[src/rtl/rob_retire.sv]
// rtl/rob_retire.sv - reorder buffer with in-order dual-slot retirement (option: ROB_DUAL_COMPLETE_EN)
module rob_retire #(
    parameter int ROB_DEPTH = 16,
    parameter int IDX_W     = 4
) (
    input  logic             clk,
    input  logic             reset_n,
    input  logic             alloc_valid,
    input  logic [5:0]       alloc_phys_rd,
    input  logic [5:0]       alloc_old_phys_rd,
    input  logic             alloc_is_store,
    output logic             alloc_ready,
    output logic [IDX_W-1:0] alloc_rob_idx,
    input  logic             complete_valid,
    input  logic [IDX_W-1:0] complete_rob_idx,
`ifdef ROB_DUAL_COMPLETE_EN
    input  logic             complete2_valid,
    input  logic [IDX_W-1:0] complete2_rob_idx,
`endif
    output logic             retire_valid1,
    output logic             retire_valid2,
    output logic [5:0]       retire_phys_reg1,
    output logic [5:0]       retire_phys_reg2,
    output logic             rob_empty
);

    localparam logic [5:0]     NO_REG   = 6'h3F;
    localparam logic [IDX_W:0] FULL_CNT = (IDX_W+1)'(ROB_DEPTH);

    // Per-entry state
    logic [ROB_DEPTH-1:0] valid_q, valid_d;
    logic [ROB_DEPTH-1:0] done_q, done_d;
    logic [ROB_DEPTH-1:0] store_q, store_d;
    logic [5:0]           old_q [ROB_DEPTH];
    logic [5:0]           old_d [ROB_DEPTH];

    // Queue pointers and occupancy
    logic [IDX_W-1:0] head_q, head_d;
    logic [IDX_W-1:0] tail_q, tail_d;
    logic [IDX_W:0]   count_q, count_d;

    // Registered retire outputs
    logic       retire_valid1_q, retire_valid1_d;
    logic       retire_valid2_q, retire_valid2_d;
    logic [5:0] retire_phys_reg1_q, retire_phys_reg1_d;
    logic [5:0] retire_phys_reg2_q, retire_phys_reg2_d;

    logic [IDX_W-1:0] head_p1;
    logic             alloc_fire;
    logic             ret1;
    logic             ret2;

    // The new destination register is tracked by rename, not by the ROB
    logic unused_alloc_phys_rd;
    assign unused_alloc_phys_rd = ^alloc_phys_rd;

    assign alloc_ready   = (count_q != FULL_CNT);
    assign alloc_rob_idx = tail_q;
    assign rob_empty     = (count_q == '0);
    assign alloc_fire    = alloc_valid && alloc_ready;
    assign head_p1       = head_q + IDX_W'(1);

    assign retire_valid1    = retire_valid1_q;
    assign retire_valid2    = retire_valid2_q;
    assign retire_phys_reg1 = retire_phys_reg1_q;
    assign retire_phys_reg2 = retire_phys_reg2_q;

    // Retire selection: slot 2 only follows a retiring slot 1, keeping strict order
    always_comb begin
        ret1 = valid_q[head_q] && done_q[head_q];
        ret2 = ret1 && valid_q[head_p1] && done_q[head_p1];
    end

    // Next entry state: completion, then retire clear, then allocation (allocation wins)
    always_comb begin
        valid_d = valid_q;
        done_d  = done_q;
        store_d = store_q;
        old_d   = old_q;
        if (complete_valid && valid_q[complete_rob_idx]) begin
            done_d[complete_rob_idx] = 1'b1;
        end
`ifdef ROB_DUAL_COMPLETE_EN
        if (complete2_valid && valid_q[complete2_rob_idx]) begin
            done_d[complete2_rob_idx] = 1'b1;
        end
`endif
        if (ret1) begin
            valid_d[head_q] = 1'b0;
            done_d[head_q]  = 1'b0;
        end
        if (ret2) begin
            valid_d[head_p1] = 1'b0;
            done_d[head_p1]  = 1'b0;
        end
        if (alloc_fire) begin
            valid_d[tail_q] = 1'b1;
            done_d[tail_q]  = 1'b0;
            store_d[tail_q] = alloc_is_store;
            old_d[tail_q]   = alloc_old_phys_rd;
        end
    end

    // Pointer and occupancy update
    always_comb begin
        head_d  = head_q + IDX_W'(ret1) + IDX_W'(ret2);
        tail_d  = tail_q + IDX_W'(alloc_fire);
        count_d = count_q + (IDX_W+1)'(alloc_fire) - (IDX_W+1)'(ret1) - (IDX_W+1)'(ret2);
    end

    // Free-list return: stores and entries without an old mapping retire silently
    always_comb begin
        retire_valid1_d    = ret1 && !store_q[head_q] && (old_q[head_q] != NO_REG);
        retire_valid2_d    = ret2 && !store_q[head_p1] && (old_q[head_p1] != NO_REG);
        retire_phys_reg1_d = retire_valid1_d ? old_q[head_q] : NO_REG;
        retire_phys_reg2_d = retire_valid2_d ? old_q[head_p1] : NO_REG;
    end

    // State registers; reset discards every in-flight entry
    always_ff @(posedge clk or negedge reset_n) begin
        if (!reset_n) begin
            valid_q            <= '0;
            done_q             <= '0;
            store_q            <= '0;
            for (int i = 0; i < ROB_DEPTH; i++) begin
                old_q[i] <= NO_REG;
            end
            head_q             <= '0;
            tail_q             <= '0;
            count_q            <= '0;
            retire_valid1_q    <= 1'b0;
            retire_valid2_q    <= 1'b0;
            retire_phys_reg1_q <= NO_REG;
            retire_phys_reg2_q <= NO_REG;
        end else begin
            valid_q            <= valid_d;
            done_q             <= done_d;
            store_q            <= store_d;
            old_q              <= old_d;
            head_q             <= head_d;
            tail_q             <= tail_d;
            count_q            <= count_d;
            retire_valid1_q    <= retire_valid1_d;
            retire_valid2_q    <= retire_valid2_d;
            retire_phys_reg1_q <= retire_phys_reg1_d;
            retire_phys_reg2_q <= retire_phys_reg2_d;
        end
    end

endmodule

[config.mk]
export PLATFORM = asap7
export DESIGN_NAME = rob_retire
export DESIGN_NICKNAME = d
export VERILOG_FILES = /design/src/rtl/rob_retire.sv
export SDC_FILE = /design/constraint.sdc
export NUM_CORES = 1
export LEC_CHECK = 0
export ABC_AREA = 1
export BUFFER_PORTS_ARGS = -buffer_cell BUFx2_ASAP7_75t_R
export CAP_MARGIN = 0
export CELL_PAD_IN_SITES_DETAIL_PLACEMENT = 0
export CELL_PAD_IN_SITES_GLOBAL_PLACEMENT = 2
export CORE_UTILIZATION = 25
export CORNER = BC
export DETAILED_ROUTE_END_ITERATION = 10
export PLACE_DENSITY = 0.6
export SYNTH_ARGS = -nofsm -noshare
export SYNTH_HDL_FRONTEND = slang
export SYNTH_SLANG_ARGS = --single-unit
[constraint.sdc]
# times in ps, capacitances in fF
create_clock -name clk -period 651 [get_ports clk]
set_input_delay 97.65 -clock clk [delete_from_list [all_inputs] [get_ports clk]]
set_output_delay 97.65 -clock clk [all_outputs]
set_load 0.5 [all_outputs]
[asap7_excerpts/config.mk]
# Excerpt of asap7/config.mk
# The design's config.mk overrides what is set with ?=.
export DONT_USE_CELLS          = *x1p*_ASAP7* *xp*_ASAP7*
export DONT_USE_CELLS          += SDF* ICG*
export IO_PLACER_H             ?= M4
export IO_PLACER_V             ?= M5
export PLACE_DENSITY ?= 0.60
export MIN_ROUTING_LAYER       ?= M2
export MIN_CLK_ROUTING_LAYER   ?= M4
export MAX_ROUTING_LAYER       ?= M7
[asap7_excerpts/tech.lef]
# Excerpt of asap7/lef/asap7_tech_1x_201209.lef
LAYER M1
  TYPE ROUTING ;
  DIRECTION VERTICAL ;
  PITCH 0.036 ;
  WIDTH 0.018 ;
END M1
LAYER M2
  TYPE ROUTING ;
  DIRECTION HORIZONTAL ;
  WIDTH 0.018 ;
  PITCH 0.045 0.036 ;
END M2
LAYER M3
  TYPE ROUTING ;
  DIRECTION VERTICAL ;
  PITCH 0.036 ;
  WIDTH 0.018 ;
END M3
LAYER M4
  TYPE ROUTING ;
  DIRECTION HORIZONTAL ;
  PITCH 0.048 ;
  WIDTH 0.024 ;
END M4
LAYER M5
  TYPE ROUTING ;
  DIRECTION VERTICAL ;
  PITCH 0.048 ;
  WIDTH 0.024 ;
END M5
LAYER M6
  TYPE ROUTING ;
  DIRECTION HORIZONTAL ;
  PITCH 0.064 ;
  WIDTH 0.032 ;
END M6
LAYER M7
  TYPE ROUTING ;
  DIRECTION VERTICAL ;
  PITCH 0.064 ;
  WIDTH 0.032 ;
  TYPE ROUTING ;
  DIRECTION VERTICAL ;
END M7
# Excerpt of asap7/lef/asap7sc7p5t_28_R_1x_220121a.lef
SITE asap7sc7p5t
  CLASS CORE ;
  SIZE 0.054 BY 0.270 ;
END asap7sc7p5t
[asap7_excerpts/setRC.tcl]
# Excerpt of asap7/setRC.tcl
# Resistance in kohm and capacitance in fF, per um of wire. Final timing uses extracted values instead.
set_layer_rc -layer M2 -resistance 4.62311E-02 -capacitance 1.84542E-01
set_layer_rc -layer M3 -resistance 3.63251E-02 -capacitance 1.53955E-01
set_layer_rc -layer M4 -resistance 2.03083E-02 -capacitance 1.89434E-01
set_layer_rc -layer M5 -resistance 1.93005E-02 -capacitance 1.71593E-01
set_layer_rc -layer M6 -resistance 1.18619E-02 -capacitance 1.76146E-01
set_layer_rc -layer M7 -resistance 1.25311E-02 -capacitance 1.47030E-01
set_wire_rc -signal -resistance 3.23151E-02 -capacitance 1.73323E-01
set_wire_rc -clock -resistance 5.13971E-02 -capacitance 1.44549E-01
[asap7_excerpts/cells.lib]
/* Excerpt of the cell library that the flow read, with its values unchanged. Cells: for some kinds
   of gate, the type with the most instances after synthesis. It also covers part of the worst setup
   path after synthesis. Some of that path's arcs have their delay table, with only the index points
   near the path's slews and loads. All files have the units and conditions of the first. Everything
   else is left out. */
/* asap7/lib/NLDM/asap7sc7p5t_AO_RVT_FF_nldm_211120.lib.gz */
library (asap7sc7p5t_AO_RVT_FF_nldm_211120) {
  delay_model : table_lookup;
  capacitive_load_unit (1,ff);
  leakage_power_unit : "1pW";
  time_unit : "1ps";
  voltage_unit : "1V";
  nom_temperature : 0;
  nom_voltage : 0.77;
  operating_conditions (PVT_0P77V_0C) {
    process : 1;
    temperature : 0;
    voltage : 0.77;
  }
  cell (AO21x1_ASAP7_75t_R) {
    area : 0.08748;
    leakage_power () {
      value : 82.0151;
    }
    pin (Y) {
      direction : output;
      function : "(A1 * A2) + (B)";
      max_capacitance : 46.08;
    }
    pin (A1) {
      direction : input;
      capacitance : 0.620008;
    }
    pin (A2) {
      direction : input;
      capacitance : 0.634173;
    }
    pin (B) {
      direction : input;
      capacitance : 0.634463;
    }
  }
}
/* asap7/lib/NLDM/asap7sc7p5t_INVBUF_RVT_FF_nldm_220122.lib.gz */
library (asap7sc7p5t_INVBUF_RVT_FF_nldm_211120) {
  lu_table_template (delay_template_7x7_x1) {
    variable_1 : input_net_transition;
    variable_2 : total_output_net_capacitance;
  }
  cell (INVx1_ASAP7_75t_R) {
    area : 0.04374;
    leakage_power () {
      value : 32.6162;
    }
    pin (Y) {
      direction : output;
      function : "!A";
      max_capacitance : 46.08;
      timing () {
        related_pin : "A";
        timing_sense : negative_unate;
        timing_type : combinational;
        cell_fall (delay_template_7x7_x1) {
          index_1 ("10, 20, 40");
          index_2 ("0.72, 1.44, 2.88");
          values ( \
            "5.91043, 7.93671, 11.3697", \
            "7.4414, 10.1602, 14.3589", \
            "9.35102, 13.0167, 18.6943" \
          );
        }
      }
    }
    pin (A) {
      direction : input;
      capacitance : 0.683716;
    }
  }
}
/* asap7/lib/NLDM/asap7sc7p5t_OA_RVT_FF_nldm_211120.lib.gz */
library (asap7sc7p5t_OA_RVT_FF_nldm_211120) {
  lu_table_template (delay_template_7x7_x1) {
    variable_1 : input_net_transition;
    variable_2 : total_output_net_capacitance;
  }
  cell (OAI21x1_ASAP7_75t_R) {
    area : 0.11664;
    pin (Y) {
      direction : output;
      function : "(!A1 * !A2) + (!B)";
      max_capacitance : 46.08;
      timing () {
        related_pin : "A2";
        timing_sense : negative_unate;
        timing_type : combinational;
        cell_fall (delay_template_7x7_x1) {
          index_1 ("10, 20");
          index_2 ("0.72, 1.44");
          values ( \
            "7.03989, 8.62288", \
            "8.36556, 10.1542" \
          );
        }
      }
    }
    pin (A1) {
      direction : input;
      capacitance : 1.23921;
    }
    pin (A2) {
      direction : input;
      capacitance : 1.07892;
    }
    pin (B) {
      direction : input;
      capacitance : 1.37889;
    }
  }
}
/* asap7/lib/NLDM/asap7sc7p5t_SIMPLE_RVT_FF_nldm_211120.lib.gz */
library (asap7sc7p5t_SIMPLE_RVT_FF_nldm_250407) {
  lu_table_template (delay_template_7x7) {
    variable_1 : input_net_transition;
    variable_2 : total_output_net_capacitance;
  }
  cell (NOR2x2_ASAP7_75t_R) {
    area : 0.1458;
    pin (Y) {
      direction : output;
      function : "(!A * !B)";
      max_capacitance : 92.16;
      timing () {
        related_pin : "A";
        timing_sense : negative_unate;
        timing_type : combinational;
        cell_rise (delay_template_7x7) {
          index_1 ("10, 20");
          index_2 ("1.44, 2.88");
          values ( \
            "8.0315, 10.0268", \
            "9.58337, 11.9701" \
          );
        }
      }
    }
    pin (A) {
      direction : input;
      capacitance : 2.10831;
    }
    pin (B) {
      direction : input;
      capacitance : 2.22658;
    }
  }
}
/* asap7/lib/NLDM/asap7sc7p5t_SEQ_RVT_FF_nldm_220123.lib */
library (asap7sc7p5t_SEQ_RVT_FF_nldm_220123) {
  lu_table_template (delay_template_7x7) {
    variable_1 : input_net_transition;
    variable_2 : total_output_net_capacitance;
  }
  cell (DFFASRHQNx1_ASAP7_75t_R) {
    area : 0.37908;
    leakage_power () {
      value : 190.671;
    }
    pin (QN) {
      direction : output;
      function : "IQN";
      max_capacitance : 46.08;
      timing () {
        related_pin : "CLK";
        timing_sense : non_unate;
        timing_type : rising_edge;
        cell_fall (delay_template_7x7) {
          index_1 ("5, 10");
          index_2 ("1.44, 2.88, 5.76, 11.52");
          values ( \
            "40.4407, 46.7566, 56.3899, 71.9257", \
            "41.9779, 48.2945, 57.9249, 73.4601" \
          );
        }
      }
    }
    pin (CLK) {
      direction : input;
      capacitance : 0.503152;
    }
    pin (D) {
      direction : input;
      capacitance : 0.623429;
    }
    pin (RESETN) {
      direction : input;
      capacitance : 0.802909;
    }
    pin (SETN) {
      direction : input;
      capacitance : 1.16446;
    }
    ff (IQN,IQNN) {
      clear : "!SETN";
      clocked_on : "CLK";
      next_state : "!D";
      preset : "!RESETN";
    }
  }
}
* Word-level counts from Yosys, hierarchy flattened *
Cells that the tools add are included.

storage, ports and cells
  ROM bits = 0
  register bits = 171
  logic and storage cells = 119
  memories kept = 0
  bits in writable memories = 0
  bits of input ports = 21
  latch bits = 0
  output and inout port bits = 20

cells by class
  shifts and indexed selects = 0
  equal/unequal tests = 3
  bitwise operators = 13
  multiplexer cells = 41
  multipliers = 0
  add/subtract/negate cells = 7
  $lt $le $gt $ge = 12
  div/mod/pow operators = 0
  reductions and logical operators = 17

operators with widths
  operator                                                                             count
  16-bit 2-to-1 mux                                                                    7
  96-bit bitwise mux                                                                   1
  16-bit bitwise AND                                                                   5
  6-bit binary-select mux with 4-bit select                                            2
  16-bit inverter                                                                      3
  6-bit 2-to-1 mux                                                                     7
  16-bit bitwise OR                                                                    2
  1-bit binary-select mux with 4-bit select                                            7
  6-bit demux with 4-bit select                                                        1
  4-bit by 5-bit less-than comparator with 1-bit output, second input constant         4
  16-bit bitwise mux                                                                   1
  1-bit demux with 4-bit select                                                        4
  4-bit by 1-bit greater-or-equal comparator with 1-bit output, second input constant  4
  5-bit greater-or-equal comparator, second input constant                             3
  4-bit inverter with 5-bit output                                                     3
  1-bit logical AND                                                                    14
  4-bit by 1-bit adder with 4-bit output                                               3
  6-bit inequality test, second input constant                                         2
  1-bit 2-to-1 mux                                                                     11
  5-bit by 1-bit subtractor with 5-bit output                                          2
  5-bit by 1-bit adder with 5-bit output                                               1
  5-bit logical NOT                                                                    1
  5-bit by 1-bit less-than comparator with 1-bit output, second input constant         1
  5-bit inequality test, second input constant                                         1
  2 further kinds                                                                      3

* Longest topological paths before layout *
  depth in word-level cells = 12
  depth in mapped cells = 15

* Worst setup path before layout *
No wires, ideal clock.

  kind = reg2reg
  start point = reg head_q[0]
  end point = reg count_q[3]
  required time = 636.3 ps
  setup slack = 357.4 ps
  stages on the path, launching flop included = 16
  data arrival time = 278.9 ps
  period minus slack after synthesis = 293.6 ps
  path through = DFFASRHQNx1 > BUFx12f > BUFx12f > NOR2x2 > INVx1 > AOI21x1 > OAI21x1 > NAND2x1 > NOR2x1 > NOR2x2 > OAI21x1 > XOR2x1 > NOR2x2 > OAI21x1 > FAx1 > XNOR2x2

on the way
  word-level cells in the longest chain between the ends = 6
  elaborated cells between the ends (all ways) = 14
  those cells by class = add/sub (3); mux (8); reduce/logical (3)

RTL lines
  element                                                                                              line    text
  start, declared                                                                                      38      logic [IDX_W-1:0] head_q, head_d;
  start signal, assigned                                                                               128     head_q <= '0;
  start signal, assigned                                                                               140     head_q <= head_d;
  4-bit by 1-bit adder with 4-bit output or 1-bit binary-select mux with 4-bit select (tied branches)  61, 70
  1-bit binary-select mux with 4-bit select or 1-bit 2-to-1 mux (tied branches)                        71, 70
  1-bit 2-to-1 mux (implied by the code) or 1-bit logical AND (tied branches)                          71, 70
  1-bit logical AND (2 in a row)                                                                       71      ret2 = ret1 && valid_q[head_p1] && done_q[head_p1];
  5-bit by 1-bit subtractor with 5-bit output (*)                                                      108     count_d = count_q + (IDX_W+1)'(alloc_fire) - (IDX_W+1)'(ret1) - (IDX_W+1)'(ret2);
  via count_d[3]                                                                                       40      logic [IDX_W:0] count_q, count_d;
  end signal, assigned                                                                                 142     count_q <= count_d;
  end, declared                                                                                        40

Mark *: on every way through the listed nets, which the timed path passes. The rest lies on a longest branch. The select of a mux whose other input is x is not followed.
A chain may end at the register's enable or synchronous reset.

* Final worst setup path *
  start point = reg head_q[1]
  end point = reg retire_valid2_q (netlist: retire_valid2)

on the way
  word-level cells in the longest chain between the ends = 7
  elaborated cells between the ends (all ways) = 22
  those cells by class = add/sub (1); eq/ne (1); mux (13); bitwise (1); reduce/logical (6)

RTL lines
  element                                                                                              line     text
  4-bit by 1-bit adder with 4-bit output or 1-bit binary-select mux with 4-bit select (tied branches)  61, 70
  4-bit inverter with 5-bit output (implied by the code), or another cell as far along                 114      retire_valid2_d = ret2 && !store_q[head_p1] && (old_q[head_p1] != NO_REG);
  6-bit binary-select mux with 4-bit select, or another cell as far along                              114
  6-bit 2-to-1 mux (implied by the code) or 1-bit logical AND (tied branches) (2 in a row)             114, 71
  6-bit inequality test or 1-bit logical AND (tied branches)                                           114
  1-bit logical AND (*)                                                                                114
  via retire_valid2_d                                                                                  44       logic retire_valid2_q, retire_valid2_d;
  end signal, assigned                                                                                 144      retire_valid2_q <= retire_valid2_d;
  end, declared                                                                                        44

Marked as above.

* Use of the excerpt's cells after synthesis *
cells by type
  cell                           count  area (µm²)
  INVx1                          187    8.179
  DFFASRHQNx1                    171    64.823
  AO21x1                         131    11.460
  OAI21x1                        38     4.432
  NOR2x2                         17     2.479
  types not in the excerpt (38)  718    73.483
  total                          1262   164.856

* Slew, load and delay along the worst setup path after synthesis *
No wires, ideal clock.

launch
  kind = reg2reg
  launch clock arrival = 0.0 ps

arc by arc
  cell         pins       transitions   input slew (ps)  load capacitance (fF)  arc delay (ps)
  DFFASRHQNx1  CLK to QN  rise to fall  0.0              4.71                   51.3
  BUFx12f      A to Y     fall to fall  35.5             13.66                  22.6
  BUFx12f      A to Y     fall to fall  11.3             21.20                  18.5
  NOR2x2       A to Y     fall to rise  14.2             1.92                   9.4
  INVx1        A to Y     rise to fall  15.2             1.09                   7.9
  AOI21x1      A2 to Y    fall to rise  9.3              1.08                   9.5
  OAI21x1      A2 to Y    rise to fall  13.4             1.05                   8.2
  NAND2x1      A to Y     fall to rise  13.9             1.10                   11.7
  NOR2x1       B to Y     rise to fall  13.3             2.84                   13.5
  NOR2x2       B to Y     fall to rise  19.1             5.58                   16.0
  OAI21x1      B to Y     rise to fall  22.0             3.76                   17.5
  XOR2x1       A to Y     fall to fall  23.7             3.22                   24.4
  NOR2x2       B to Y     fall to rise  21.8             2.45                   11.5
  OAI21x1      B to Y     rise to fall  14.7             2.74                   13.4
  FAx1         CI to CON  fall to rise  18.0             1.08                   19.3
  XNOR2x2      A to Y     rise to rise  30.5             0.62                   24.2

at the end point
  data arrival time = 278.9 ps
  required time = 636.3 ps
  setup slack = 357.4 ps

==> impl_metrics.json <==
{
  "num_rows": 94,
  "fin_area_sq_um": 184,
  "coreArea_sq_um": 651,
  "worstMarginPinSlew_ps": 197,
  "yosysMostFrequentCell": "INVx1",
  "worstSetupEndpoint": "retire_valid2$_DFF_PN0_",
  "hold_viol": 0,
  "drc": 0,
  "cts_resized": 0,
  "die_h_um": 27.7,
  "via_count": 12641,
  "synth_top_area_frac": 0.393,
  "reg2reg_slack_ps": 164,
  "synthTopCellsByArea": "DFFASRHQNx1, AO21x1, NAND2x1",
  "routedWlPerCell_um": 3.17,
  "critPathCaptureType": "register",
  "gr-usage-all-layers": 0.0837,
  "p_total_mw": 2.76,
  "syn2layout_area_growth_pct": 11.9,
  "clk_latency_ps": 65,
  "grt_pass1_vias": 10931,
  "cp_max_fo": 28,
  "drive_above_1_share": 0.143,
  "syn_area_sq_um": 165,
  "whs_ps": 49.5,
  "gp_congestion": 0.560,
  "cp-start-kind": "register",
  "h-tree-depth": 4,
  "yosys_register_bits": 171,
  "finalCoreUtilization": 0.283,
  "placed_area_sq_um": 176,
  "drtAntennaViolNets": 0,
  "clkTransAtPathRegs_ps": 11,
  "grt_max_degree": 54,
  "clock-root-buffer": "BUFx8",
  "drt_first_iter_violations": 262,
  "timing.rr.start": "head_q[1]$_DFF_PN0_",
  "grt_overflow_total": 0,
  "synth_common_cells": "INVx1, DFFASRHQNx1, AO21x1",
  "ir_drop_mv": 4.04,
  "synth-main-ff-cell": "DFFASRHQNx1",
  "grtUsagem3": 0.165,
  "synth_top_area_cell": "DFFASRHQNx1",
  "crit_required_ps": 698,
  "drv_slew": 0,
  "setup-violations-final": 0,
  "slowest_delay_ps": 89,
  "max-cap-violations": 0,
  "antenna_cells": 0,
  "portBuffers": 34,
  "min_period_ps": 487,
  "grt_pass1_wl_mm": 7.47,
  "power_density_nw_per_um2": 15000,
  "critPathLaunch": "head_q[1]$_DFF_PN0_",
  "timing.hold.worst.class": "reg2reg",
  "rr_worst_depth": 10,
  "die_x_um": 27.7,
  "gr-usage-m4": 0.0227,
  "synth.distinct_cells": 43,
  "fin_nets": 1447,
  "cts_tree": "done",
  "rsz0062_at_grt": "false",
  "cts.sinks": 171,
  "viasPerCell": 7.55,
  "ioPinCount": 41,
  "syn_area_per_cell_sq_um": 0.131,
  "numCtsBuffers": 17,
  "synth_cells": 1262,
  "relSlewSlack": 0.385,
  "path_cells": "NOR2x2, XOR2x2, INVx3, OAI21x1, NOR2x1, INVx1, NAND2x2, NAND3x2, AOI211x1, AND2x2",
  "ys_async_sr_fraction": 1.00,
  "cts-hold-fix-buffers": 0,
  "p_leak_nw": 90.5,
  "initial_core_util": 0.253,
  "arrival_ps": 534,
  "post-dp-hpwl_mm": 3.49,
  "postCtsSetupRepairBufs": 0,
  "status": "finished, final reports clean",
  "setup_tns_ps": 0,
  "die-area_sq_um": 766,
  "final.setup_skew_ps": 6.82,
  "gr-max-usage-layer": "M2",
  "worstSetupPathType": "reg2reg",
  "fmax_mhz": 2050,
  "rr_endpoint": "retire_valid2$_DFF_PN0_",
  "grt.m2_usage": 0.205,
  "period_share": 0.748,
  "wl_mm": 5.30,
  "cts_buffer_depth": 2,
  "synth_warnings": 1,
  "cp_slowest_cell": "DFFASRHQNx1",
  "ys_seq_area_frac": 0.393,
  "drt_first_pass_iters": 3
}
-- kinds of logic (layout without fill, tap and decap cells) --
kind of cell               Yosys count  after routing  synth area share
other                                1            171          0.000265
adders and majority gates            1              1           0.00124
and+or+nand+nor                    436            436             0.249
buffers and inverters              270            276            0.0931
xor gates and xnor gates            17             17            0.0167
DFF                                171            171             0.393
AOI/OAI and AO/OA                  366            366             0.246
-- where the power goes --
group	switching, mW	internal [mW]
Sequential	0.146	0.646
Clock	0.198	0.280
Combinational	0.916	0.572
-- layout make-up --
class	instances	area [sq um]
repair buffers	50	3.91
flip-flops and latches	171	64.8
fillers	3154	467
inverters	194	8.68
multi-input cells	820	84.6
well taps	236	6.88
clock inverters	12	2.04
tie cells	171	7.48
clock buffers	20	6.01
-- how the worst min path moves through the flow --
stage	from	end	slack (ps)	cells past startpoint
final	store_q[6]$_DFFE_PN0P_	store_q[6]$_DFFE_PN0P_	50	2
after global routing	old_q[44]$_DFFE_PN1P_	old_q[44]$_DFFE_PN1P_	51	2
after CTS	store_q[6]$_DFFE_PN0P_	store_q[6]$_DFFE_PN0P_	49	2
after detailed placement	store_q[6]$_DFFE_PN0P_	store_q[6]$_DFFE_PN0P_	49	2
after global placement	store_q[15]$_DFFE_PN0P_	store_q[15]$_DFFE_PN0P_	49	2
after floorplan	store_q[2]$_DFFE_PN0P_	store_q[2]$_DFFE_PN0P_	47	2
-- state kept, by name (all words and copies together), names as in the netlist, 5 cells and up --
name and count:
count_q 5, done_q 16, old_q 96, retire_phys_reg1 6
retire_phys_reg2 6, store_q 16, valid_q 16
-- layout by cell type (no fill, tap or decap), drive strengths merged --
cell type	count
BUF	70
OR5	4
AND5	5
AND4	19
NAND2	127
NOR2	111
AOI22	19
AO22	42
XOR2	14
DFFASRHQN	171
OAI21	38
TIEHI	171
CKINVDC	4
OA21	48
OA211	6
OAI22	22
AND3	113
OA22	3
FA	1
AO221	9
AOI211	1
NAND3	10
AO32	12
XNOR2	3
INV	202
AOI21	33
AO21	131
AND2	20
AOI221	2
OR2	3
OR4	24
-- critical path: cells and delay by family (launching register included) --
family          cells  cell delay (ps)
flops               1               89
xor+xnor            1               70
simple gates        5              146
buf+inv             2               51
compound gates      2               75
-- metal layers --
layer	vias to the layer above	wire length [um]	part of all wire
M7	-	0	0
M6	0	1	0.00019
M5	2	78	0.015
M4	61	359	0.068
M3	628	2560	0.48
M2	7533	2310	0.43
M1	4417	-	-
-- through the flow --
step / cells / setup WS [ps]
finish: 1674 / 164
global route: 1674 / 144
detailed placement: 1642 / 179
CTS: 1674 / 179
floorplan: 1432 / 357
global placement: 1642 / 183
No activity file was read; power rests on OpenSTA's default activity.
